The PDK used here is IHP SG13G2 with a modified .lib file: the timing, capacitance and power values were changed, while the .lef, .gds and wire RC files are unchanged. All results below are for the modified .lib, and differ from what the original PDK gives.

===== src/rtl/fb_write_arbiter_pkg.sv =====
// Shared camera-path definitions: pixel/line/pixel-index widths and requester index.
package fb_write_arbiter_pkg;
  localparam int CAM_DATA_WIDTH = 12;
  localparam int CAM_LINE       = 9;
  localparam int CAM_PIXEL      = 10;

  typedef enum logic {
    REQ_A = 1'b0,
    REQ_B = 1'b1
  } req_idx_t;
endpackage


===== src/rtl/fb_write_arbiter_wr_fifo.sv =====
// Synchronous FIFO with full/empty flags; a pop frees the slot for a same-cycle push.
module wr_fifo #(
  parameter int WIDTH = 31,
  parameter int DEPTH = 4
) (
  input  logic             clk,
  input  logic             rst_n,
  input  logic             push,
  input  logic [WIDTH-1:0] wdata,
  input  logic             pop,
  output logic [WIDTH-1:0] rdata,
  output logic             full,
  output logic             empty
);
  localparam int AW = $clog2(DEPTH);
  localparam logic [AW:0] PTR_ONE = {{AW{1'b0}}, 1'b1};

  logic [WIDTH-1:0] mem [DEPTH];
  logic [AW:0]      wr_ptr;
  logic [AW:0]      rd_ptr;
  logic             do_push;
  logic             do_pop;

  // Extra MSB on each pointer separates full (MSBs differ) from empty (equal).
  assign empty   = (wr_ptr == rd_ptr);
  assign full    = (wr_ptr[AW] != rd_ptr[AW]) && (wr_ptr[AW-1:0] == rd_ptr[AW-1:0]);
  assign do_pop  = pop & ~empty;
  assign do_push = push & (~full | do_pop);
  assign rdata   = mem[rd_ptr[AW-1:0]];

  // Storage array, written on accepted pushes only.
  always_ff @(posedge clk) begin
    if (do_push) begin
      mem[wr_ptr[AW-1:0]] <= wdata;
    end
  end

  // Read/write pointers wrapping modulo DEPTH.
  always_ff @(posedge clk or negedge rst_n) begin
    if (!rst_n) begin
      wr_ptr <= '0;
      rd_ptr <= '0;
    end else begin
      if (do_push) begin
        wr_ptr <= wr_ptr + PTR_ONE;
      end
      if (do_pop) begin
        rd_ptr <= rd_ptr + PTR_ONE;
      end
    end
  end
endmodule


===== src/rtl/fb_write_arbiter.sv =====
// Round-robin merge of two non-stalling pixel writers onto one frame-buffer write port,
// with a per-requester queue, one grant stage and a registered output port.
module fb_write_arbiter
  import fb_write_arbiter_pkg::*;
#(
  parameter int CAM_DATA_WIDTH = fb_write_arbiter_pkg::CAM_DATA_WIDTH,
  parameter int CAM_LINE       = fb_write_arbiter_pkg::CAM_LINE,
  parameter int CAM_PIXEL      = fb_write_arbiter_pkg::CAM_PIXEL,
  parameter int FIFO_DEPTH     = 4
) (
  input  logic                      clk,
  input  logic                      rst_n,
  input  logic                      a_we,
  input  logic [CAM_DATA_WIDTH-1:0] a_data_wr,
  input  logic [CAM_LINE-1:0]       a_line,
  input  logic [CAM_PIXEL-1:0]      a_pixel,
  input  logic                      b_we,
  input  logic [CAM_DATA_WIDTH-1:0] b_data_wr,
  input  logic [CAM_LINE-1:0]       b_line,
  input  logic [CAM_PIXEL-1:0]      b_pixel,
  output logic                      o_we,
  output logic [CAM_DATA_WIDTH-1:0] o_data_wr,
  output logic [CAM_LINE-1:0]       o_line,
  output logic [CAM_PIXEL-1:0]      o_pixel,
  output logic                      o_src,
  input  logic                      i_clr_ovf,
  output logic                      o_ovf_a,
  output logic                      o_ovf_b
);
  localparam int ENTRY_W = CAM_DATA_WIDTH + CAM_LINE + CAM_PIXEL;

  logic [ENTRY_W-1:0] a_head, b_head, stg_entry;
  logic               a_full, a_empty, b_full, b_empty;
  logic               pop_a, pop_b, a_drop, b_drop, stg_valid;
  req_idx_t           last_grant, stg_src;

  wr_fifo #(.WIDTH(ENTRY_W), .DEPTH(FIFO_DEPTH)) u_fifo_a (
    .clk(clk), .rst_n(rst_n), .push(a_we), .wdata({a_data_wr, a_line, a_pixel}),
    .pop(pop_a), .rdata(a_head), .full(a_full), .empty(a_empty)
  );

  wr_fifo #(.WIDTH(ENTRY_W), .DEPTH(FIFO_DEPTH)) u_fifo_b (
    .clk(clk), .rst_n(rst_n), .push(b_we), .wdata({b_data_wr, b_line, b_pixel}),
    .pop(pop_b), .rdata(b_head), .full(b_full), .empty(b_empty)
  );

  assign a_drop = a_we & a_full & ~pop_a;
  assign b_drop = b_we & b_full & ~pop_b;

  // Round-robin grant: A wins contention only if B was granted last.
  always_comb begin
    pop_a = 1'b0;
    pop_b = 1'b0;
    if (!a_empty && (b_empty || last_grant == REQ_B)) begin
      pop_a = 1'b1;
    end else if (!b_empty) begin
      pop_b = 1'b1;
    end else begin
      pop_a = 1'b0;
      pop_b = 1'b0;
    end
  end

  // Grant stage: captures the popped head and remembers who was served.
  always_ff @(posedge clk or negedge rst_n) begin
    if (!rst_n) begin
      stg_valid  <= 1'b0;
      stg_entry  <= '0;
      stg_src    <= REQ_A;
      last_grant <= REQ_B;
    end else begin
      stg_valid <= pop_a | pop_b;
      if (pop_a) begin
        stg_entry  <= a_head;
        stg_src    <= REQ_A;
        last_grant <= REQ_A;
      end else if (pop_b) begin
        stg_entry  <= b_head;
        stg_src    <= REQ_B;
        last_grant <= REQ_B;
      end
    end
  end

  // Output port holds its fields between writes; overflow set beats clear.
  always_ff @(posedge clk or negedge rst_n) begin
    if (!rst_n) begin
      o_we      <= 1'b0;
      o_data_wr <= '0;
      o_line    <= '0;
      o_pixel   <= '0;
      o_src     <= 1'b0;
      o_ovf_a   <= 1'b0;
      o_ovf_b   <= 1'b0;
    end else begin
      o_we <= stg_valid;
      if (stg_valid) begin
        o_data_wr <= stg_entry[ENTRY_W-1 -: CAM_DATA_WIDTH];
        o_line    <= stg_entry[CAM_LINE+CAM_PIXEL-1 -: CAM_LINE];
        o_pixel   <= stg_entry[CAM_PIXEL-1:0];
        o_src     <= stg_src;
      end
      o_ovf_a <= a_drop | (o_ovf_a & ~i_clr_ovf);
      o_ovf_b <= b_drop | (o_ovf_b & ~i_clr_ovf);
    end
  end
endmodule


===== config.mk =====
export PLATFORM = ihp-sg13g2
export DESIGN_NAME = fb_write_arbiter
export DESIGN_NICKNAME = d
export VERILOG_FILES = /design/src/rtl/fb_write_arbiter_pkg.sv /design/src/rtl/fb_write_arbiter_wr_fifo.sv /design/src/rtl/fb_write_arbiter.sv
export SDC_FILE = /design/constraint.sdc
export NUM_CORES = 1
export LEC_CHECK = 0
export BUFFER_PORTS_ARGS = -buffer_cell sg13g2_buf_4
export CAP_MARGIN = 10
export CORE_MARGIN = 17
export CORE_UTILIZATION = 45
export CTS_BUF_LIST = sg13g2_buf_16
export CTS_CLUSTER_DIAMETER = 50
export DETAILED_ROUTE_END_ITERATION = 8
export GPL_ROUTABILITY_DRIVEN = 0
export GPL_TIMING_DRIVEN = 0
export HOLD_SLACK_MARGIN = 0.05
export LIB_FILES = /design/modified/sg13g2_stdcell_typ_1p20V_25C.lib
export MAX_ROUTING_LAYER = Metal4
export PLACE_DENSITY = 0.78
export SLEW_MARGIN = 30
export SYNTH_ARGS = -nofsm -noshare
export SYNTH_HDL_FRONTEND = slang
export SYNTH_SLANG_ARGS = --single-unit

===== constraint.sdc =====
create_clock -name clk -period 1.1 [get_ports clk]
set_clock_uncertainty 0.2 [all_clocks]
set_input_delay 0.055 -clock clk [delete_from_list [all_inputs] [get_ports clk]]
set_output_delay 0.055 -clock clk [all_outputs]
set_load 0.02 [all_outputs]

===== ihp-sg13g2_excerpts/config.mk =====
# From ihp-sg13g2/config.mk (excerpt)
# A value set with ?= is a default, which the design's own settings replace.
export DONT_USE_CELLS += \
sg13g2_lgcp_1 \
sg13g2_sighold \
sg13g2_slgcp_1 \
sg13g2_dfrbp_2
export MIN_ROUTING_LAYER    ?= Metal2
export MAX_ROUTING_LAYER    ?= Metal5

===== ihp-sg13g2_excerpts/tech.lef =====
# From ihp-sg13g2/lef/sg13g2_tech.lef (excerpt)
LAYER Metal2
  TYPE ROUTING ;
  DIRECTION VERTICAL ;
  PITCH 0.48 ;
  WIDTH 0.20 ;
END Metal2
LAYER Metal3
  TYPE ROUTING ;
  DIRECTION HORIZONTAL ;
  PITCH 0.42 ;
  WIDTH 0.20 ;
END Metal3
LAYER Metal4
  TYPE ROUTING ;
  DIRECTION VERTICAL ;
  PITCH 0.48 ;
  WIDTH 0.20 ;
END Metal4
LAYER Metal5
  TYPE ROUTING ;
  DIRECTION HORIZONTAL ;
  PITCH 0.42 ;
  WIDTH 0.20 ;
END Metal5
# From ihp-sg13g2/lef/sg13g2_stdcell.lef (excerpt)
SITE CoreSite
  CLASS CORE ;
  SIZE 0.48 BY 3.78 ;
END CoreSite

===== ihp-sg13g2_excerpts/setRC.tcl =====
# From ihp-sg13g2/setRC.tcl (excerpt)
# kohm/um and pF/um, for estimates until the routed wires are extracted.
set_layer_rc -layer Metal2 -resistance 2.53519E-03 -capacitance 1.69121E-04
set_layer_rc -layer Metal3 -resistance 1.54329E-03 -capacitance 1.82832E-04
set_layer_rc -layer Metal4 -resistance 6.31424E-04 -capacitance 1.66454E-04
set_layer_rc -layer Metal5 -resistance 6.84051E-04 -capacitance 8.57431E-05
set_wire_rc -signal -resistance 2.07259E-03 -capacitance 1.73072E-04
set_wire_rc -clock -resistance 2.48603E-03 -capacitance 1.44812E-04

===== ihp-sg13g2_excerpts/modified/cells.lib =====
/* modified .lib (not the original values) */
/* An excerpt, not the whole library; the values are the modified ones that the flow read. It holds,
   for a selection of cell families, the type with the most total area after synthesis (run 1). Some
   cells of the worst setup path after layout (run 1) are included. Delay tables are given for some
   arcs of that path, cut to the rows and columns near its slews and loads. Of an arc's conditions,
   only those that set its delay on the path are kept. Further tables are examples, with their first
   few index points only. Everything else is left out. */
/* /design/modified/sg13g2_stdcell_typ_1p20V_25C.lib (modified) */
library (sg13g2_stdcell_typ_1p20V_25C) {
  delay_model : table_lookup;
  capacitive_load_unit (1,pf);
  leakage_power_unit : "1pW";
  time_unit : "1ns";
  voltage_unit : "1V";
  nom_voltage : 1.2;
  power_lut_template (POWER_7x7ds1) {
    variable_1 : input_transition_time;
    variable_2 : total_output_net_capacitance;
  }
  lu_table_template (TIMING_DELAY_7x7ds1) {
    variable_1 : input_net_transition;
    variable_2 : total_output_net_capacitance;
  }
  power_lut_template (passive_POWER_7x1ds1) {
    variable_1 : input_transition_time;
  }
  cell (sg13g2_a21oi_2) {
    area : 14.5152;
    pin (Y) {
      direction : "output";
      function : "!((A1*A2)+B1)";
      timing () {
        related_pin : "B1";
        timing_sense : negative_unate;
        timing_type : combinational;
        when : "(A1 * !A2)";
        cell_rise (TIMING_DELAY_7x7ds1) {
          index_1 ("0.0186, 0.0966");
          index_2 ("0.001, 0.0468, 0.078");
          values ( \
            "0.0389932, 0.171882, 0.2597", \
            "0.0640727, 0.206061, 0.294105" \
          );
        }
      }
    }
    pin (A1) {
      direction : "input";
      capacitance : 0.00674313;
      rise_capacitance : 0.00667941;
      fall_capacitance : 0.00680683;
    }
    pin (A2) {
      direction : "input";
      capacitance : 0.00705312;
      rise_capacitance : 0.00715878;
      fall_capacitance : 0.00694747;
    }
    pin (B1) {
      direction : "input";
      capacitance : 0.00654253;
      rise_capacitance : 0.00670671;
      fall_capacitance : 0.00637833;
    }
  }
  cell (sg13g2_a221oi_1) {
    area : 14.5152;
    cell_leakage_power : 161.013;
    pin (Y) {
      direction : "output";
      function : "!((A1*A2)+(B1*B2)+C1)";
      internal_power () {
        related_pin : "C1";
        rise_power (POWER_7x7ds1) {
          index_1 ("0.0186, 0.0966, 0.174");
          index_2 ("0.001, 0.0234");
          values ( \
            "0.00299732, 0.00324862", \
            "0.00288208, 0.00305642", \
            "0.00299033, 0.0030604" \
          );
        }
      }
    }
    pin (A1) {
      direction : "input";
      capacitance : 0.0034412;
      rise_capacitance : 0.00341185;
      fall_capacitance : 0.00347055;
    }
    pin (A2) {
      direction : "input";
      capacitance : 0.00348287;
      rise_capacitance : 0.00353888;
      fall_capacitance : 0.00342686;
    }
    pin (B1) {
      direction : "input";
      capacitance : 0.00339245;
      rise_capacitance : 0.0033828;
      fall_capacitance : 0.00340211;
    }
    pin (B2) {
      direction : "input";
      capacitance : 0.00350388;
      rise_capacitance : 0.00357889;
      fall_capacitance : 0.00342889;
    }
    pin (C1) {
      direction : "input";
      capacitance : 0.00331284;
      rise_capacitance : 0.00340271;
      fall_capacitance : 0.00322298;
    }
  }
  cell (sg13g2_and2_1) {
    area : 9.072;
    cell_leakage_power : 118.345;
    pin (X) {
      direction : "output";
      function : "(A*B)";
      timing () {
        related_pin : "A";
        timing_sense : positive_unate;
        timing_type : combinational;
        cell_rise (TIMING_DELAY_7x7ds1) {
          index_1 ("0.0186, 0.0966");
          index_2 ("0.001, 0.0234");
          values ( \
            "0.0364636, 0.0742951", \
            "0.054168, 0.0925348" \
          );
        }
      }
    }
    pin (A) {
      direction : "input";
      capacitance : 0.00302565;
      rise_capacitance : 0.0030278;
      fall_capacitance : 0.00302348;
    }
    pin (B) {
      direction : "input";
      capacitance : 0.00301798;
      rise_capacitance : 0.0030815;
      fall_capacitance : 0.00295446;
    }
  }
  cell (sg13g2_buf_1) {
    area : 7.2576;
    cell_leakage_power : 140.103;
    pin (X) {
      direction : "output";
      function : "A";
    }
    pin (A) {
      direction : "input";
      capacitance : 0.00221812;
      rise_capacitance : 0.00224688;
      fall_capacitance : 0.00218937;
    }
  }
  cell (sg13g2_buf_2) {
    area : 9.072;
    pin (X) {
      direction : "output";
      function : "A";
      timing () {
        related_pin : "A";
        timing_sense : positive_unate;
        timing_type : combinational;
        cell_rise (TIMING_DELAY_7x7ds1) {
          index_1 ("0.0186, 0.0966");
          index_2 ("0.001, 0.0468, 0.078");
          values ( \
            "0.0370051, 0.0832933, 0.112178", \
            "0.0617155, 0.108717, 0.13757" \
          );
        }
      }
    }
    pin (A) {
      direction : "input";
      capacitance : 0.00256687;
      rise_capacitance : 0.00260974;
      fall_capacitance : 0.00252401;
    }
  }
  cell (sg13g2_dfrbpq_1) {
    area : 48.9888;
    cell_leakage_power : 633.04;
    pin (Q) {
      direction : "output";
      function : "IQ";
      timing () {
        related_pin : "CLK";
        timing_sense : non_unate;
        timing_type : rising_edge;
        cell_rise (TIMING_DELAY_7x7ds1) {
          index_1 ("0.0186, 0.0966");
          index_2 ("0.001, 0.0234");
          values ( \
            "0.132865, 0.188323", \
            "0.164801, 0.220747" \
          );
        }
      }
    }
    pin (CLK) {
      direction : "input";
      capacitance : 0.00315744;
      rise_capacitance : 0.00338506;
      fall_capacitance : 0.00289187;
      internal_power () {
        rise_power (passive_POWER_7x1ds1) {
          index_1 ("0.0186, 0.0966, 0.174");
          values ( \
            "0.00806416, 0.00778216, 0.00780144" \
          );
        }
      }
    }
    pin (D) {
      direction : "input";
      capacitance : 0.00161837;
      rise_capacitance : 0.00160686;
      fall_capacitance : 0.00162988;
    }
    pin (RESET_B) {
      direction : "input";
      capacitance : 0.00579879;
      rise_capacitance : 0.00581011;
      fall_capacitance : 0.00578935;
    }
    ff (IQ,IQN) {
      clear : "RESET_B'";
      clocked_on : "CLK";
      next_state : "D";
    }
  }
  cell (sg13g2_inv_1) {
    area : 5.4432;
    cell_leakage_power : 57.9629;
    pin (Y) {
      direction : "output";
      function : "!(A)";
      timing () {
        related_pin : "A";
        timing_sense : negative_unate;
        timing_type : combinational;
        cell_rise (TIMING_DELAY_7x7ds1) {
          index_1 ("0.0186, 0.0966");
          index_2 ("0.001, 0.0234");
          values ( \
            "0.0168631, 0.0696155", \
            "0.0326634, 0.104451" \
          );
        }
      }
    }
    pin (A) {
      direction : "input";
      capacitance : 0.00349829;
      rise_capacitance : 0.00356142;
      fall_capacitance : 0.00343517;
    }
  }
  cell (sg13g2_mux2_1) {
    area : 18.144;
    cell_leakage_power : 229.095;
    pin (X) {
      direction : "output";
      function : "(!S*A0)+(S*A1)";
      timing () {
        related_pin : "A0";
        timing_sense : positive_unate;
        timing_type : combinational;
        cell_rise (TIMING_DELAY_7x7ds1) {
          index_1 ("0.0186, 0.0966, 0.174");
          index_2 ("0.001, 0.0234, 0.039");
          values ( \
            "0.0567666, 0.107509, 0.139404", \
            "0.0822841, 0.133266, 0.16523", \
            "0.0996486, 0.151272, 0.183339" \
          );
        }
      }
      internal_power () {
        related_pin : "S";
        rise_power (POWER_7x7ds1) {
          index_1 ("0.0186, 0.0966, 0.174");
          index_2 ("0.001, 0.0234, 0.039");
          values ( \
            "0.0084414, 0.00879535, 0.00882093", \
            "0.00835645, 0.00869246, 0.00874677", \
            "0.00832743, 0.0085976, 0.00865489" \
          );
        }
      }
    }
    pin (A0) {
      direction : "input";
      capacitance : 0.00269713;
      rise_capacitance : 0.00273832;
      fall_capacitance : 0.00265594;
    }
    pin (A1) {
      direction : "input";
      capacitance : 0.00279807;
      rise_capacitance : 0.00283909;
      fall_capacitance : 0.00275705;
    }
    pin (S) {
      direction : "input";
      capacitance : 0.0048988;
      rise_capacitance : 0.00494369;
      fall_capacitance : 0.00485391;
    }
  }
  cell (sg13g2_nand2_1) {
    area : 7.2576;
    cell_leakage_power : 117.806;
    pin (Y) {
      direction : "output";
      function : "!(A*B)";
    }
    pin (A) {
      direction : "input";
      capacitance : 0.00372285;
      rise_capacitance : 0.00377666;
      fall_capacitance : 0.00366904;
    }
    pin (B) {
      direction : "input";
      capacitance : 0.00384177;
      rise_capacitance : 0.00399388;
      fall_capacitance : 0.00368966;
    }
  }
  cell (sg13g2_nand2_2) {
    area : 10.8864;
    pin (Y) {
      direction : "output";
      function : "!(A*B)";
      timing () {
        related_pin : "A";
        timing_sense : negative_unate;
        timing_type : combinational;
        cell_fall (TIMING_DELAY_7x7ds1) {
          index_1 ("0.0186, 0.0966");
          index_2 ("0.001, 0.0468");
          values ( \
            "0.0274814, 0.127202", \
            "0.0481776, 0.168186" \
          );
        }
      }
    }
    pin (A) {
      direction : "input";
      capacitance : 0.00721319;
      rise_capacitance : 0.00733264;
      fall_capacitance : 0.00709375;
    }
    pin (B) {
      direction : "input";
      capacitance : 0.00736994;
      rise_capacitance : 0.00767848;
      fall_capacitance : 0.0070614;
    }
  }
  cell (sg13g2_nor2_1) {
    area : 7.2576;
    cell_leakage_power : 111.117;
    pin (Y) {
      direction : "output";
      function : "!(A+B)";
      timing () {
        related_pin : "A";
        timing_sense : negative_unate;
        timing_type : combinational;
        cell_rise (TIMING_DELAY_7x7ds1) {
          index_1 ("0.0186, 0.0966, 0.174");
          index_2 ("0.001, 0.0234");
          values ( \
            "0.0268467, 0.110667", \
            "0.0419908, 0.130586", \
            "0.0502195, 0.147965" \
          );
        }
      }
    }
    pin (A) {
      direction : "input";
      capacitance : 0.00325353;
      rise_capacitance : 0.00322303;
      fall_capacitance : 0.00328402;
    }
    pin (B) {
      direction : "input";
      capacitance : 0.00312339;
      rise_capacitance : 0.00320226;
      fall_capacitance : 0.00304451;
    }
  }
  cell (sg13g2_o21ai_1) {
    area : 9.072;
    cell_leakage_power : 140.57;
    pin (Y) {
      direction : "output";
      function : "!((A1+A2)*B1)";
      timing () {
        related_pin : "A1";
        timing_sense : negative_unate;
        timing_type : combinational;
        cell_rise (TIMING_DELAY_7x7ds1) {
          index_1 ("0.0186, 0.0966");
          index_2 ("0.001, 0.0234");
          values ( \
            "0.0347576, 0.116286", \
            "0.0495811, 0.133137" \
          );
        }
      }
    }
    pin (A1) {
      direction : "input";
      capacitance : 0.00441673;
      rise_capacitance : 0.00453808;
      fall_capacitance : 0.00429539;
    }
    pin (A2) {
      direction : "input";
      capacitance : 0.00437619;
      rise_capacitance : 0.00462108;
      fall_capacitance : 0.00413129;
    }
    pin (B1) {
      direction : "input";
      capacitance : 0.00420462;
      rise_capacitance : 0.0043225;
      fall_capacitance : 0.00408673;
    }
  }
  cell (sg13g2_or4_1) {
    area : 14.5152;
    cell_leakage_power : 134.038;
    pin (X) {
      direction : "output";
      function : "(A+B+C+D)";
      timing () {
        related_pin : "A";
        timing_sense : positive_unate;
        timing_type : combinational;
        cell_rise (TIMING_DELAY_7x7ds1) {
          index_1 ("0.0186, 0.0966, 0.174");
          index_2 ("0.001, 0.0234");
          values ( \
            "0.0682255, 0.138563", \
            "0.111736, 0.181919", \
            "0.141803, 0.213233" \
          );
        }
      }
    }
    pin (A) {
      direction : "input";
      capacitance : 0.00302778;
      rise_capacitance : 0.00304319;
      fall_capacitance : 0.00301238;
    }
    pin (B) {
      direction : "input";
      capacitance : 0.00292167;
      rise_capacitance : 0.00296273;
      fall_capacitance : 0.00288061;
    }
    pin (C) {
      direction : "input";
      capacitance : 0.00288334;
      rise_capacitance : 0.00294298;
      fall_capacitance : 0.0028237;
    }
    pin (D) {
      direction : "input";
      capacitance : 0.00278728;
      rise_capacitance : 0.00290929;
      fall_capacitance : 0.00266527;
    }
  }
  cell (sg13g2_tiehi) {
    area : 7.2576;
    cell_leakage_power : 41.2269;
    pin (L_HI) {
      direction : "output";
      function : "1";
    }
  }
  cell (sg13g2_xor2_1) {
    area : 14.5152;
    cell_leakage_power : 138.613;
    pin (X) {
      direction : "output";
      function : "(A^B)";
      timing () {
        related_pin : "B";
        timing_sense : positive_unate;
        timing_type : combinational;
        when : "!A";
        cell_rise (TIMING_DELAY_7x7ds1) {
          index_1 ("0.0186, 0.0966");
          index_2 ("0.001, 0.0234, 0.039");
          values ( \
            "0.0531497, 0.144376, 0.207474", \
            "0.075385, 0.168154, 0.231786" \
          );
        }
      }
    }
    pin (A) {
      direction : "input";
      capacitance : 0.00683687;
      rise_capacitance : 0.00691824;
      fall_capacitance : 0.00675549;
    }
    pin (B) {
      direction : "input";
      capacitance : 0.00611138;
      rise_capacitance : 0.00620796;
      fall_capacitance : 0.0060148;
    }
  }
}

Results with the modified .lib:
Word-level counts from Yosys, hierarchy flattened
Memories as Yosys holds them, arrays and structs flattened.
Cells that the tools add are included.

operators by class
  reduce and logical (&&, ||, !) cells = 6
  bitwise gates (word level) = 22
  eq/ne operators = 6
  $add $sub $neg = 4
  mux-type cells = 11

operator list
  operator               count
  $mux W31               2
  $add A3 B1 Y3 const B  4
  $and A1 B1 Y1          10
  $mux W1                9
  $not A1 Y1             7
  $eq A3 B3 Y1           2
  $or A1 B1 Y1           5
  $eq A2 B2 Y1           2
  $logic_and A1 B1 Y1    3
  $ne A1 B1 Y1           2
  $reduce_bool A2 Y1     1
  $logic_not A1 Y1       1
  $logic_or A1 B1 Y1     1

storage, ports and cells
  bits in writable memories = 248
  register bits after elaboration = 81
  output and inout port bits = 35
  memories = 2
  word-level logic and storage cells = 66
  bits of input ports = 67

memories
  memory        words  bits a word  read ports  clocked after memory_dff  write ports  RTL line                        text
  u_fifo_a.mem  4      31           1           0                         1            fb_write_arbiter_wr_fifo.sv:18  logic [WIDTH-1:0] mem [DEPTH];
  u_fifo_b.mem  4      31           1           0                         1            fb_write_arbiter_wr_fifo.sv:18

Longest topological paths before layout
Gate-level depths: netlist (run 1).

  depth in word-level cells = 9
  gate-level depth with buffers = 9
  mapped depth without buffers = 4

Modules after synthesis
From an unflattened synthesis (run 1), not the netlist that was laid out.

second synthesis, totals
  cell total of the unflattened synthesis = 972
  area, all modules = 27283.1 um^2

modules (own cells, without submodules)
  module            seq. area each (um^2)  instances  area each (um^2)  cells each
  wr_fifo           6368.5                 2          10743.1           339
  fb_write_arbiter  3380.2                 1          5797.0            294

Worst setup path before layout (run 1)
Ideal clock, no wire load.

  path kind = flip-flop to flip-flop
  start = register u_fifo_a.wr_ptr[2]
  end = memory u_fifo_b.mem[1][0]
  stages on the path, launching flop included = 8
  required time = 0.799 ns
  path slack = -0.061 ns
  data arrival time = 0.860 ns
  period minus slack after synthesis = 1.161 ns
  buffers on the path = 3
  library setup time = 0.101 ns
  cells stage by stage = dfrbpq_1 -> xnor2_1 -> buf_1 -> nand3_1 -> buf_4 -> a21oi_2 -> buf_8 -> mux2_1

on the way
  cells in the longest elaborated chain, start to end = 9

ends and longest elaborated chain
  what                           RTL line                        text
  start, declared                fb_write_arbiter_wr_fifo.sv:19  logic [AW:0] wr_ptr;
  start signal, assigned         fb_write_arbiter_wr_fifo.sv:45  wr_ptr <= wr_ptr + PTR_ONE;
  $eq A3 B3 Y1                   fb_write_arbiter_wr_fifo.sv:25  assign empty = (wr_ptr == rd_ptr);
  $logic_not A1 Y1               fb_write_arbiter.sv:54          if (!a_empty && (b_empty || last_grant == REQ_B)) begin
  $logic_and A1 B1 Y1            fb_write_arbiter.sv:54
  $mux W1                        fb_write_arbiter.sv:54
  $and A1 B1 Y1                  fb_write_arbiter_wr_fifo.sv:27  assign do_pop = pop & ~empty;
  $or A1 B1 Y1                   fb_write_arbiter_wr_fifo.sv:28  assign do_push = push & (~full | do_pop);
  $and A1 B1 Y1                  fb_write_arbiter_wr_fifo.sv:28
  $mux W1                        fb_write_arbiter_wr_fifo.sv:33  if (do_push) begin
  $mux W1 (implied by the code)  fb_write_arbiter_wr_fifo.sv:34  mem[wr_ptr[AW-1:0]] <= wdata;
  end, declared                  fb_write_arbiter_wr_fifo.sv:18

Every way passes these cells.

Final worst setup path (run 1)
  start = register u_fifo_b.wr_ptr[0]
  end = register u_fifo_b.wr_ptr[1]

on the way
  cells in the longest elaborated chain, start to end = 7
  elaborated cells between the ends (all ways) = 13
  those cells by class = add/sub (1); eq/ne (2); mux (2); bitwise (5); reduce/logical (3)

ends and longest elaborated chain
  what                    RTL line
  start, declared         fb_write_arbiter_wr_fifo.sv:19
  start signal, assigned  fb_write_arbiter_wr_fifo.sv:45
  $eq A3 B3 Y1            fb_write_arbiter_wr_fifo.sv:25
  $logic_or A1 B1 Y1      fb_write_arbiter.sv:54
  $logic_and A1 B1 Y1     fb_write_arbiter.sv:54
  $mux W1                 fb_write_arbiter.sv:54
  $and A1 B1 Y1           fb_write_arbiter_wr_fifo.sv:27
  $or A1 B1 Y1            fb_write_arbiter_wr_fifo.sv:28
  $and A1 B1 Y1           fb_write_arbiter_wr_fifo.sv:28

Several ways; a longest one is shown, not always the timed one.
A chain may end at the register's enable or synchronous reset.

The excerpt's cells in the synthesized netlist (run 1)
cells by type
  library cell                   count  area (um^2)
  dfrbpq_1                       329    16117.3
  mux2_1                         280    5080.3
  a221oi_1                       66     958.0
  or4_1                          31     450.0
  buf_1                          53     384.7
  o21ai_1                        39     353.8
  buf_2                          28     254.0
  nor2_1                         32     232.2
  xor2_1                         11     159.7
  a21oi_2                        4      58.1
  inv_1                          8      43.5
  and2_1                         4      36.3
  nand2_1                        5      36.3
  tiehi                          1      7.3
  types not in the excerpt (13)  110    3111.7
  all cells                      1001   27283.1

Cell delays on the worst setup path of the routed design (run 1)
With extracted wires. A load is pins plus wire; the timer also models wire resistance, so a delay can differ from the table's value at that load.

start of the path
  path kind = flip-flop to flip-flop
  launch clock arrival = 0.1678 ns

arcs
  library cell  pins    edges       wire delay to the input (ns)  slew at the input (ns)  load capacitance (pF)  arc delay (ns)
  dfrbpq_1      CLK->Q  rise->rise  0.0000                        0.0155                  0.0130                 0.1612
  buf_8         A->X    rise->rise  0.0002                        0.0523                  0.0338                 0.0561
  buf_1         A->X    rise->rise  0.0002                        0.0203                  0.0058                 0.0425
  buf_1         A->X    rise->rise  0.0001                        0.0216                  0.0062                 0.0436
  buf_1         A->X    rise->rise  0.0001                        0.0226                  0.0068                 0.0450
  buf_1         A->X    rise->rise  0.0001                        0.0241                  0.0068                 0.0456
  buf_1         A->X    rise->rise  0.0001                        0.0242                  0.0076                 0.0472
  buf_1         A->X    rise->rise  0.0001                        0.0264                  0.0050                 0.0428
  buf_1         A->X    rise->rise  0.0001                        0.0198                  0.0026                 0.0363
  buf_1         A->X    rise->rise  0.0000                        0.0137                  0.0042                 0.0375
  buf_1         A->X    rise->rise  0.0000                        0.0174                  0.0050                 0.0401
  buf_1         A->X    rise->rise  0.0001                        0.0194                  0.0056                 0.0418
  buf_1         A->X    rise->rise  0.0001                        0.0210                  0.0031                 0.0376
  buf_1         A->X    rise->rise  0.0000                        0.0150                  0.0049                 0.0392
  buf_2         A->X    rise->rise  0.0000                        0.0191                  0.0107                 0.0469
  nand2_2       A->Y    rise->fall  0.0002                        0.0216                  0.0104                 0.0487
  a21oi_2       B1->Y   fall->rise  0.0001                        0.0503                  0.0149                 0.0905
  xor2_1        B->X    rise->rise  0.0003                        0.0850                  0.0070                 0.0968

end of the path
  data arrival time = 1.1692 ns
  required time = 0.9599 ns
  path slack = -0.2093 ns

Results with the modified .lib:
==> run summary, run 1 <==
Core Footprint - 59,500 µm²
Share of the synthesized area in the top cell type - 59.1%
Die height - 280 µm
Max-fanout violation count - 0
Final number of setup-violating endpoints - 295
DRC violations left - 0
GRT overflow - 0
Final Slew Violations - 0
Via-to-Cell Ratio - 6.45
Top cells by area, synth - dfrbpq_1 59%, mux2_1 19%, mux4_1 8.7%
CTS buffer count - 57
Top cell type by total area after synthesis - dfrbpq_1
Combinational family with the most area after synthesis - multiplexers
Flop and latch count out of synthesis - 329
Final min period - 1.31 ns
Placed inst area - 31,300 µm²
DRT Pass-1 Iters - 5
Crit end category - register
Slowest stage cell, crit path - dfrbpq_1
CTS max path bufs - 3
Ys Warns - 1
Layout cell share with drive strength beyond 1 - 21.6%
Post-Place Setup Slack - -0.520 ns
Slew at the pin closest to its max-slew limit - 0.231 ns
Wire length on Metal2 - 33,600 µm
Synth unique cells - 27
DP HPWL - 39,400 µm
Max-Cap Viols - 0
First-pass GRT wire length - 85,700 µm
Final core utilization - 66.1%
IO buf count - 100
Crit path DAT - 1.17 ns
CP peak stage delay - 0.16 ns
Uppermost layer routed - Metal4
Critical setup path kind - reg2reg
Initial antenna violation count - 0
Final ANT Viol Nets - 0
Clk Latency, worst-skew pair - 0.17 ns
Nets - 1,765
Area grow syn2layout - 44.0%
Status - complete, but fails checks
Critical Path RT - 0.96 ns
TritonCTS clock tree - done
Highest clock rate - 0.764 GHz
Metal4 Wirelength - 3040 µm
Finished Layout Cells - 1,720
Reg2reg path depth - 17
Final hold violation count - 0
TAP cells - 0
Max H-tree Level - 3
Die footprint - 78,500 µm²
Setup ws final - -0.209 ns
Boundary Pins - 102
Initial Util - 45.9%
Routed vias - 11,095
Pleak - 1510 nW
Part of the cycle the worst path needs - 119%
Root Driver - buf_16
Wire length per cell after detailed routing - 35.7 µm
FP Rows - 64
Compound-Gate Fraction of Synth Area - 5.19%
N_diodes - 0
Worst path cell trace - buf_8 -> buf_1 -> buf_1 -> buf_1 -> buf_1 -> buf_1 -> buf_1 -> buf_1 -> buf_1 -> buf_1 -> buf_1 -> buf_1 -> buf_1 -> buf_2 -> nand2_2 -> a21oi_2 -> xor2_1
Post-Place Cells - 1,439
Gate Count Post-Synth - 1,001
Startpoint Class - register
Vias in the first global route - 11,196
Number of clock sinks - 329
Relative slew margins - 90.8%
Starting DRT DRC Count - 810
Power density over cell area - 1450 nW/µm²
Fillers - 2,330
Max FO, Critical Path - 6
Sequential-to-total area share from yosys stat - 59.1%
Post-synthesis mux area share - 27.3%
Horiz. Die Dim - 280 µm
Largest net degree at the start of global routing - 9
Total track usage - 13.1%
DRT Wirelength - 61,400 µm
RSZ-0062 raised after global routing - yes
Routed wl Metal3 - 24,800 µm
XOR/XNOR Fraction of Synth Area - 1.06%
Post-synthesis simple-gate area fraction - 3.38%
Failing checks - setup timing
Clock Pin Slew Worst Setup and Hold Paths - 0.02 ns
Post-route design area - 39,300 µm²
Most numerous cell on the critical path - buf_1
Mapped cell area - 27,300 µm²
Hold Path Class - reg2reg
Worst VDD drop - 25.1 mV
Hold Path Depth - 1
Synth Area per Inst - 27.3 µm²
-- registers in the layout (all words and copies together), names as in the netlist, 3 cells and up --
name             cells
u_fifo_a.wr_ptr      3
o_line               9
u_fifo_a.rd_ptr      3
stg_entry           31
o_data_wr           12
u_fifo_b.wr_ptr      3
u_fifo_b.rd_ptr      3
u_fifo_b.mem       124
u_fifo_a.mem       124
o_pixel             10
-- final timing paths --
| path | from | to | slack (ns) |
|---|---|---|---|
| min reg2reg | u_fifo_a.mem[0][16] | u_fifo_a.mem[0][16] | 0.05 |
| max | u_fifo_b.wr_ptr[0] | u_fifo_b.wr_ptr[1] | -0.21 |
| min in group asynchronous | rst_n | stg_entry[7] | 0.17 |
| min | u_fifo_a.mem[0][16] | u_fifo_a.mem[0][16] | 0.05 |
| max in group asynchronous | rst_n | stg_entry[20] | 0 |
| max reg2reg | u_fifo_b.wr_ptr[0] | u_fifo_b.wr_ptr[1] | -0.21 |
-- report_power, final --
part	internal, mW	switching [mW]
clock	7.11	4.13
sequential	18.2	2.46
combinational	13.9	11.2
-- metal layers --
layer | up-vias | GRT usage [%]
Metal3 | 451 | 14.1
Metal2 | 5321 | 24.5
Metal4 | 0 | 0.208
Metal5 | - | -
Metal1 | 5323 | -
-- synth_stat cells --
cell        n
or3_1       2
dfrbpq_1  329
xnor2_1     9
buf_4       2
and2_1      4
a21oi_1     5
nor2_1     32
o21ai_1    39
nand4_1     1
nand3_1     3
nand2b_1    2
xor2_1     11
nand2_1     5
nand3b_1    2
mux4_1     62
and3_1      1
mux2_1    280
nor4_1      1
or4_1      31
buf_2      28
a221oi_1   66
buf_1      53
inv_1       8
tiehi       1
nor3_1      4
a21oi_2     4
buf_8      16
-- what timing repair did --
item                       4_1_cts  5_1_grt
pin swaps                       31       43
setup buffers                   76       65
hold endpoints to repair       268        1
setup endpoints to repair      296      296
hold buffers                    88        1
resized for setup              266       84
-- kinds of logic (layout without fill, tap and decap cells) --
kind of cell | Yosys count | in the layout
muxes | 342 | 342
DFF | 329 | 329
AOI/OAI and AO/OA | 114 | 114
buffers and inverters | 107 | 579
and+or+nand+nor | 88 | 88
xor gates and xnor gates | 20 | 20
other | 1 | 248
-- final cells by class --
cell class / count / area [µm²] / share of cell area (%)
buffer: 79 / 1330 / 3.39
clock buffer: 57 / 2590 / 6.58
clock inverter: 24 / 174 / 0.443
inverter: 8 / 43.5 / 0.111
multi-input combinational: 564 / 10100 / 25.8
sequential: 329 / 16100 / 41.1
tie: 248 / 1800 / 4.58
timing repair buffer: 411 / 7090 / 18.0
-- placed cells by master (no fill, tap or decap), types with 3 or more instances in the layout --
| master | Yosys | layout |
|---|---|---|
| buf_4 | 2 | 118 |
| inv_2 | 0 | 15 |
| buf_1 | 53 | 129 |
| a221oi_1 | 66 | 66 |
| o21ai_1 | 39 | 39 |
| xor2_1 | 11 | 11 |
| mux4_1 | 62 | 62 |
| buf_8 | 16 | 61 |
| dlygate4sd3_1 | 0 | 89 |
| dfrbpq_2 | 0 | 9 |
| nand2_2 | 0 | 3 |
| mux2_1 | 280 | 280 |
| buf_2 | 28 | 37 |
| nor2_1 | 32 | 32 |
| a21oi_2 | 4 | 9 |
| and2_1 | 4 | 4 |
| xnor2_1 | 9 | 9 |
| buf_16 | 0 | 113 |
| inv_4 | 0 | 3 |
| or4_1 | 31 | 31 |
| dfrbpq_1 | 329 | 320 |
| inv_1 | 8 | 14 |
| tiehi | 1 | 248 |
| nand3_1 | 3 | 3 |
-- per-stage QoR --
step,power [mW],hold WS (ns),TNS [ns]
after detailed placement,38.6,-0.0267,-94.84
after CTS,54.4,0.0506,-19.35
after floorplan,32.6,-0.0959,-4.01
final,57.0,0.0484,-38.01
after global placement,37.2,-0.0290,-44.53
after global routing,59.3,0.0546,-47.47
-- worst max-delay path, delay by kind of cell, from the launching register on --
kind	cells	cell delay (ns)
buffers and inverters	14	0.62
AOI/OAI and AO/OA	1	0.09
DFF	1	0.16
and+or+nand+nor	1	0.05
xor gates and xnor gates	1	0.10
Note: power is estimated with default switching activity, not from simulation.
==> run 2, diff against run 1 <==
REMOVE_ABC_BUFFERS = 1   (was default)
Results with the modified .lib:
==> run summary, run 2 (synthesis gave the netlist of run 1 again) <==
Status - complete, but fails checks
Failing checks - setup timing
Metal2 Usage GRT - 24.3% (-0.27 points)
Starting DRT DRC Count - 601 (-26%)
Crit end category - register
Part of the cycle the worst path needs - 132% (+13 points)
Critical setup path kind - reg2reg
Final Slew Violations - 0 (unchanged)
Final number of setup-violating endpoints - 296 (+0.34%)
First-pass GRT wire length - 86,000 µm (+0.27%)
Fillers - 2,495 (+7.1%)
Max H-tree Level - 3 (unchanged)
Initial antenna violation count - 0 (unchanged)
CTS max path bufs - 3 (unchanged)
Area grow syn2layout - 35.6%
RSZ-0062 raised after global routing - yes
DP HPWL - 39,600 µm (+0.33%)
N_diodes - 0 (unchanged)
DRT Pass-1 Iters - 5 (unchanged)
Worst VDD drop - 42.6 mV (+70%)
Post-Place Cells - 1,394 (-3.1%)
Via-to-Cell Ratio - 6.55 (+1.5%)
Layout cell share with drive strength beyond 1 - 18.3% (-3.3 points)
Wire length per cell after detailed routing - 37.1 µm (+4.0%)
Metal4 Resource Use GR - 0.395% (+0.19 points)
Slew at the pin closest to its max-slew limit - 0.245 ns (+0.0140 ns)
Commonest non-fill, non-tap cells in the layout - 326 x dfrbpq_1, 280 x mux2_1, 248 x tiehi, 114 x buf_4, 89 x buf_16
Final ANT Viol Nets - 0 (unchanged)
Pleak - 1530 nW (+1.7%)
Metal3 usage - 14.3% (+0.17 points)
Area of the multi-input gates - 10,100 µm² (-0.38%)
Routed vias - 10,448 (-5.8%)
FP Rows - 64 (unchanged)
IO buf count - 101 (+1.0%)
Horiz. Die Dim - 280 µm (unchanged)
DRC violations left - 0 (unchanged)
Die height - 280 µm (unchanged)
Power density over cell area - 1480 nW/µm² (+2.0%)
GRT overflow - 0 (unchanged)
Boundary Pins - 102 (unchanged)
Max-fanout violation count - 0 (unchanged)
Startpoint Class - register
Finished Layout Cells - 1,596 (-7.2%)
Nets - 1,648 (-6.6%)
GRT busiest layer - Metal2
DRT Wirelength - 59,200 µm (-3.5%)
Total track usage - 13.1% (+0.040 points)
CTS buffer count - 53 (-7.0%)
Clk Latency, worst-skew pair - 0.17 ns (about the same)
Setup ws final - -0.351 ns (-0.142 ns)
Final min period - 1.45 ns (+0.142 ns)
Final hold violation count - 0 (unchanged)
Relative slew margins - 90.2% (-0.56 points)
Root Driver - buf_16
Critical Path RT - 0.96 ns (about the same)
Initial Util - 45.9% (unchanged)
Hold Path Class - reg2reg
Post-Place Setup Slack - -1.76 ns (-1.24 ns)
Register area - 16,100 µm² (about the same)
Crit path DAT - 1.31 ns (+0.14 ns)
Max FO, Critical Path - 8 (+2)
Max-Cap Viols - 0 (unchanged)
TritonCTS clock tree - done
TAP cells - 0 (unchanged)
Die footprint - 78,500 µm² (unchanged)
Commonest non-fill, non-tap cell in the layout - dfrbpq_1
Vias in the first global route - 10,895 (-2.7%)
Core Footprint - 59,500 µm² (unchanged)
Number of clock sinks - 329 (unchanged)
Largest net degree at the start of global routing - 9 (unchanged)
Highest clock rate - 0.689 GHz (-9.8%)
Clock Pin Slew Worst Setup and Hold Paths - 0.02 ns (about the same)
==> run 2: routing by layer <==
| metal | up-vias | routed length [µm] |
|---|---|---|
| Metal5 | - | 0 |
| Metal4 | 0 | 2360 |
| Metal3 | 342 | 24200 |
| Metal2 | 5039 | 32600 |
| Metal1 | 5067 | - |
==> run 2: worst max-delay path, cell delays in order, from the launching register on <==
cell and delay [ns]:
dfrbpq_1 0.15, buf_8 0.05, buf_16 0.04, buf_16 0.04, xor2_1 0.07, buf_4 0.07, buf_16 0.05, or3_1 0.16
buf_8 0.06, buf_16 0.05, buf_16 0.04, buf_4 0.06, a221oi_1 0.19, xor2_1 0.11
==> run 2: stage by stage <==
stage          power (mW)  util [%]  hold slack [ns]  area, µm²  setup TNS (ns)
2_1_floorplan        31.5         -          -0.0959      28000         -756.50
3_3_place_gp         35.5      49.6          -0.0435      29500        -1219.60
3_5_place_dp         37.9      51.4          -0.0435      30500         -425.27
4_1_cts              52.7      61.2           0.0501      36400          -72.05
5_1_grt              56.8      62.2           0.0540      37000          -96.47
6_report             54.7      62.2           0.0492      37000          -82.41
==> run 2: path summary, 6_finish.rpt <==
path | slack, ns | end | start | cells after the start
setup / recovery | -0.35 | u_fifo_a.rd_ptr[1] | u_fifo_b.rd_ptr[0] | 13
hold / removal | 0.05 | stg_src | stg_src | 2
setup reg to reg | -0.35 | u_fifo_a.rd_ptr[1] | u_fifo_b.rd_ptr[0] | 13
hold reg to reg | 0.05 | stg_src | stg_src | 2
max in group asynchronous | 0.18 | stg_entry[11] | rst_n | 5
min in group asynchronous | 0.08 | u_fifo_b.wr_ptr[0] | rst_n | 3
==> run 2: where the power goes <==
part | internal [mW] | switching [mW]
Clock | 7.06 | 3.96
Sequential | 18.2 | 2.29
Combinational | 12.4 | 10.8
==> run 2: area by class of cell <==
type / count / share of cell area, %
sequential: 329 / 43.6
multi-input combinational: 564 / 27.3
timing repair buffer: 377 / 16.9
clock buffer: 57 / 6.99
tie: 248 / 4.87
clock inverter: 13 / 0.221
inverter: 8 / 0.118
==> run 2: timing repair <==
action / in CTS / in global routing
hold buffers: 71 / 1
endpoints found under the hold margin: 259 / 1
setup buffers: 37 / 25
pin swaps: 19 / 15
setup endpoints to repair: 304 / 304
gates resized for setup: 265 / 31
==> run 3, diff against run 2 <==
PLACE_DENSITY = 0.69   (was 0.78)
SETUP_SLACK_MARGIN = 0.02   (was default)
Results with the modified .lib:
==> run summary, run 3 (synthesis gave the netlist of run 1 again) <==
Total track usage - 12.9% (-0.23 points)
CTS buffer count - 59 (+11%)
Crit Reg-Reg Startpoint - u_fifo_b.rd_ptr[0]
Area grow syn2layout - 46.4%
Fillers - 2,335 (-6.4%)
Setup ws final - -0.301 ns (+0.0504 ns)
DP HPWL - 37,600 µm (-5.1%)
Crit path DAT - 1.25 ns (-0.06 ns)
R2r setup slk - -0.30 ns (+0.05 ns)
N_diodes - 0 (unchanged)
Metal4 Wirelength - 2110 µm (-11%)
Highest clock rate - 0.714 GHz (+3.6%)
DRT Pass-1 Iters - 5 (unchanged)
Die height - 280 µm (unchanged)
TritonCTS clock tree - done
Nets - 1,742 (+5.7%)
RSZ-0062 raised after global routing - yes
Hold Crit Start - u_fifo_b.mem[1][12]
Core Footprint - 59,500 µm² (unchanged)
Vias in the first global route - 11,059 (+1.5%)
Max-fanout violation count - 0 (unchanged)
Initial antenna violation count - 0 (unchanged)
Starting DRT DRC Count - 746 (+24%)
Part of the cycle the worst path needs - 127% (-4.6 points)
Setup tns final - -66.17 ns (+16.24 ns)
Final min period - 1.40 ns (-0.0504 ns)
Max-Cap Viols - 0 (unchanged)
Commonest non-fill, non-tap cells in the layout - 322 x dfrbpq_1, 280 x mux2_1, 248 x tiehi, 129 x buf_16, 118 x buf_4
Pleak - 1500 nW (-1.9%)
Finished Layout Cells - 1,708 (+7.0%)
Wire length on Metal2 - 33,000 µm (+1.1%)
TAP cells - 0 (unchanged)
Final Slew Violations - 0 (unchanged)
Die footprint - 78,500 µm² (unchanged)
Root Driver - buf_16
DRC violations left - 0 (unchanged)
Final number of setup-violating endpoints - 295 (-0.34%)
Layout cell share with drive strength beyond 1 - 23.4% (+5.1 points)
Failing checks - setup timing
Post-Place Cells - 1,386 (-0.57%)
Routed vias - 10,613 (+1.6%)
Via-to-Cell Ratio - 6.21 (-5.1%)
Hold Path Class - reg2reg
Final ANT Viol Nets - 0 (unchanged)
Number of clock sinks - 329 (unchanged)
Final hold violation count - 0 (unchanged)
Clock Pin Slew Worst Setup and Hold Paths - 0.02 ns (about the same)
DRT Wirelength - 59,500 µm (+0.55%)
Register area - 16,100 µm² (about the same)
Reg2reg path depth - 11 (-2)
Slew at the pin closest to its max-slew limit - 0.257 ns (+0.0117 ns)
Critical Path RT - 0.95 ns (about the same)
Initial Util - 45.9% (unchanged)
Commonest non-fill, non-tap cell in the layout - dfrbpq_1
Worst reg2reg path endpoint - stg_entry[7]
Max H-tree Level - 3 (unchanged)
Routed wl Metal3 - 24,400 µm (+0.83%)
Boundary Pins - 102 (unchanged)
Clk Latency, worst-skew pair - 0.17 ns (about the same)
Startpoint Class - register
Hold Path End - u_fifo_b.mem[1][12]
GRT overflow - 0 (unchanged)
Horiz. Die Dim - 280 µm (unchanged)
Worst VDD drop - 11.4 mV (-73%)
Area of the multi-input gates - 10,100 µm² (+0.36%)
Relative slew margins - 89.8% (-0.47 points)
Power density over cell area - 1470 nW/µm² (-0.65%)
CTS max path bufs - 3 (unchanged)
Wire length per cell after detailed routing - 34.9 µm (-6.0%)
Status - complete, but fails checks
Max FO, Critical Path - 5 (-3)
First-pass GRT wire length - 84,500 µm (-1.7%)
Hold Path Depth - 1 (-1)
Largest net degree at the start of global routing - 9 (unchanged)
IO buf count - 101 (unchanged)
FP Rows - 64 (unchanged)
Critical setup path kind - reg2reg
Crit end category - register
run 3: cell types whose count changed in the layout (fill, tap and decap cells not counted), sizes merged:
| cell | delta |
|---|---|
| inv | +14 |
| dlygate4sd3 | +14 |
| buf | +84 |
run 3: how the worst max path moves through the flow:
stage / from / end / cells after the start
after floorplan: u_fifo_b.rd_ptr[0] / u_fifo_a.mem[3][0] / 4
after global placement: u_fifo_b.rd_ptr[0] / u_fifo_a.mem[3][9] / 4
after detailed placement: u_fifo_b.rd_ptr[0] / u_fifo_a.mem[3][12] / 14
after CTS: u_fifo_b.rd_ptr[1] / stg_entry[9] / 11
after global routing: u_fifo_b.rd_ptr[0] / stg_entry[7] / 11
final: u_fifo_b.rd_ptr[0] / stg_entry[7] / 11
run 3: per-stage QoR:
stage | hold WS, ns | setup WS [ns] | total power [mW] | utilization [%] | area, µm²
2_1_floorplan | -0.0959 | -3.33 | 31.5 | - | 28000
3_3_place_gp | -0.0456 | -5.32 | 35.7 | 49.6 | 29500
3_5_place_dp | -0.0425 | -1.30 | 37.6 | 51.3 | 30500
4_1_cts | 0.0502 | -0.210 | 55.4 | 64.6 | 38400
5_1_grt | 0.0529 | -0.365 | 61.0 | 67.2 | 39900
6_report | 0.0482 | -0.301 | 58.7 | 67.2 | 39900
run 3: per-layer routing:
metal   global-route usage (%)  vias to the layer above  part of all wire (%)
Metal1                       -                     5283                     -
Metal3                    14.1                      318                    41
Metal2                    24.0                     5012                    55
Metal5                       -                        -                     0
Metal4                   0.159                        0                   3.5
run 3: power breakdown:
group	switching (mW)	internal (mW)	total (mW)
Sequential	2.31	18.2	20.5
Combinational	11.2	14.3	25.5
Clock	4.34	8.34	12.7
Total	17.9	40.8	58.7
run 3: worst max-delay path: stages (launching register included):
cell	delay, ns
dfrbpq_1	0.15
buf_8	0.05
buf_16	0.04
xor2_1	0.07
buf_4	0.07
buf_8	0.05
or3_1	0.16
buf_8	0.07
buf_16	0.05
buf_2	0.05
a221oi_1	0.21
a221oi_1	0.10
run 3: what timing repair did:
item                                    in CTS  in global routing
setup buffers                               95                 66
hold buffers                                86                  0
hold endpoints to repair                   263                  0
endpoints found under the setup margin     296                304
gates resized for setup                    329                124
pin swaps                                   32                 27
run 3: final cells by class:
class	count	area share (%)
inverters	8	0.109
tie cells	248	4.51
multi-input cells	564	25.4
flip-flops and latches	329	40.4
clock inverters	27	0.500
clock buffers	67	7.61
repair buffers	465	21.5
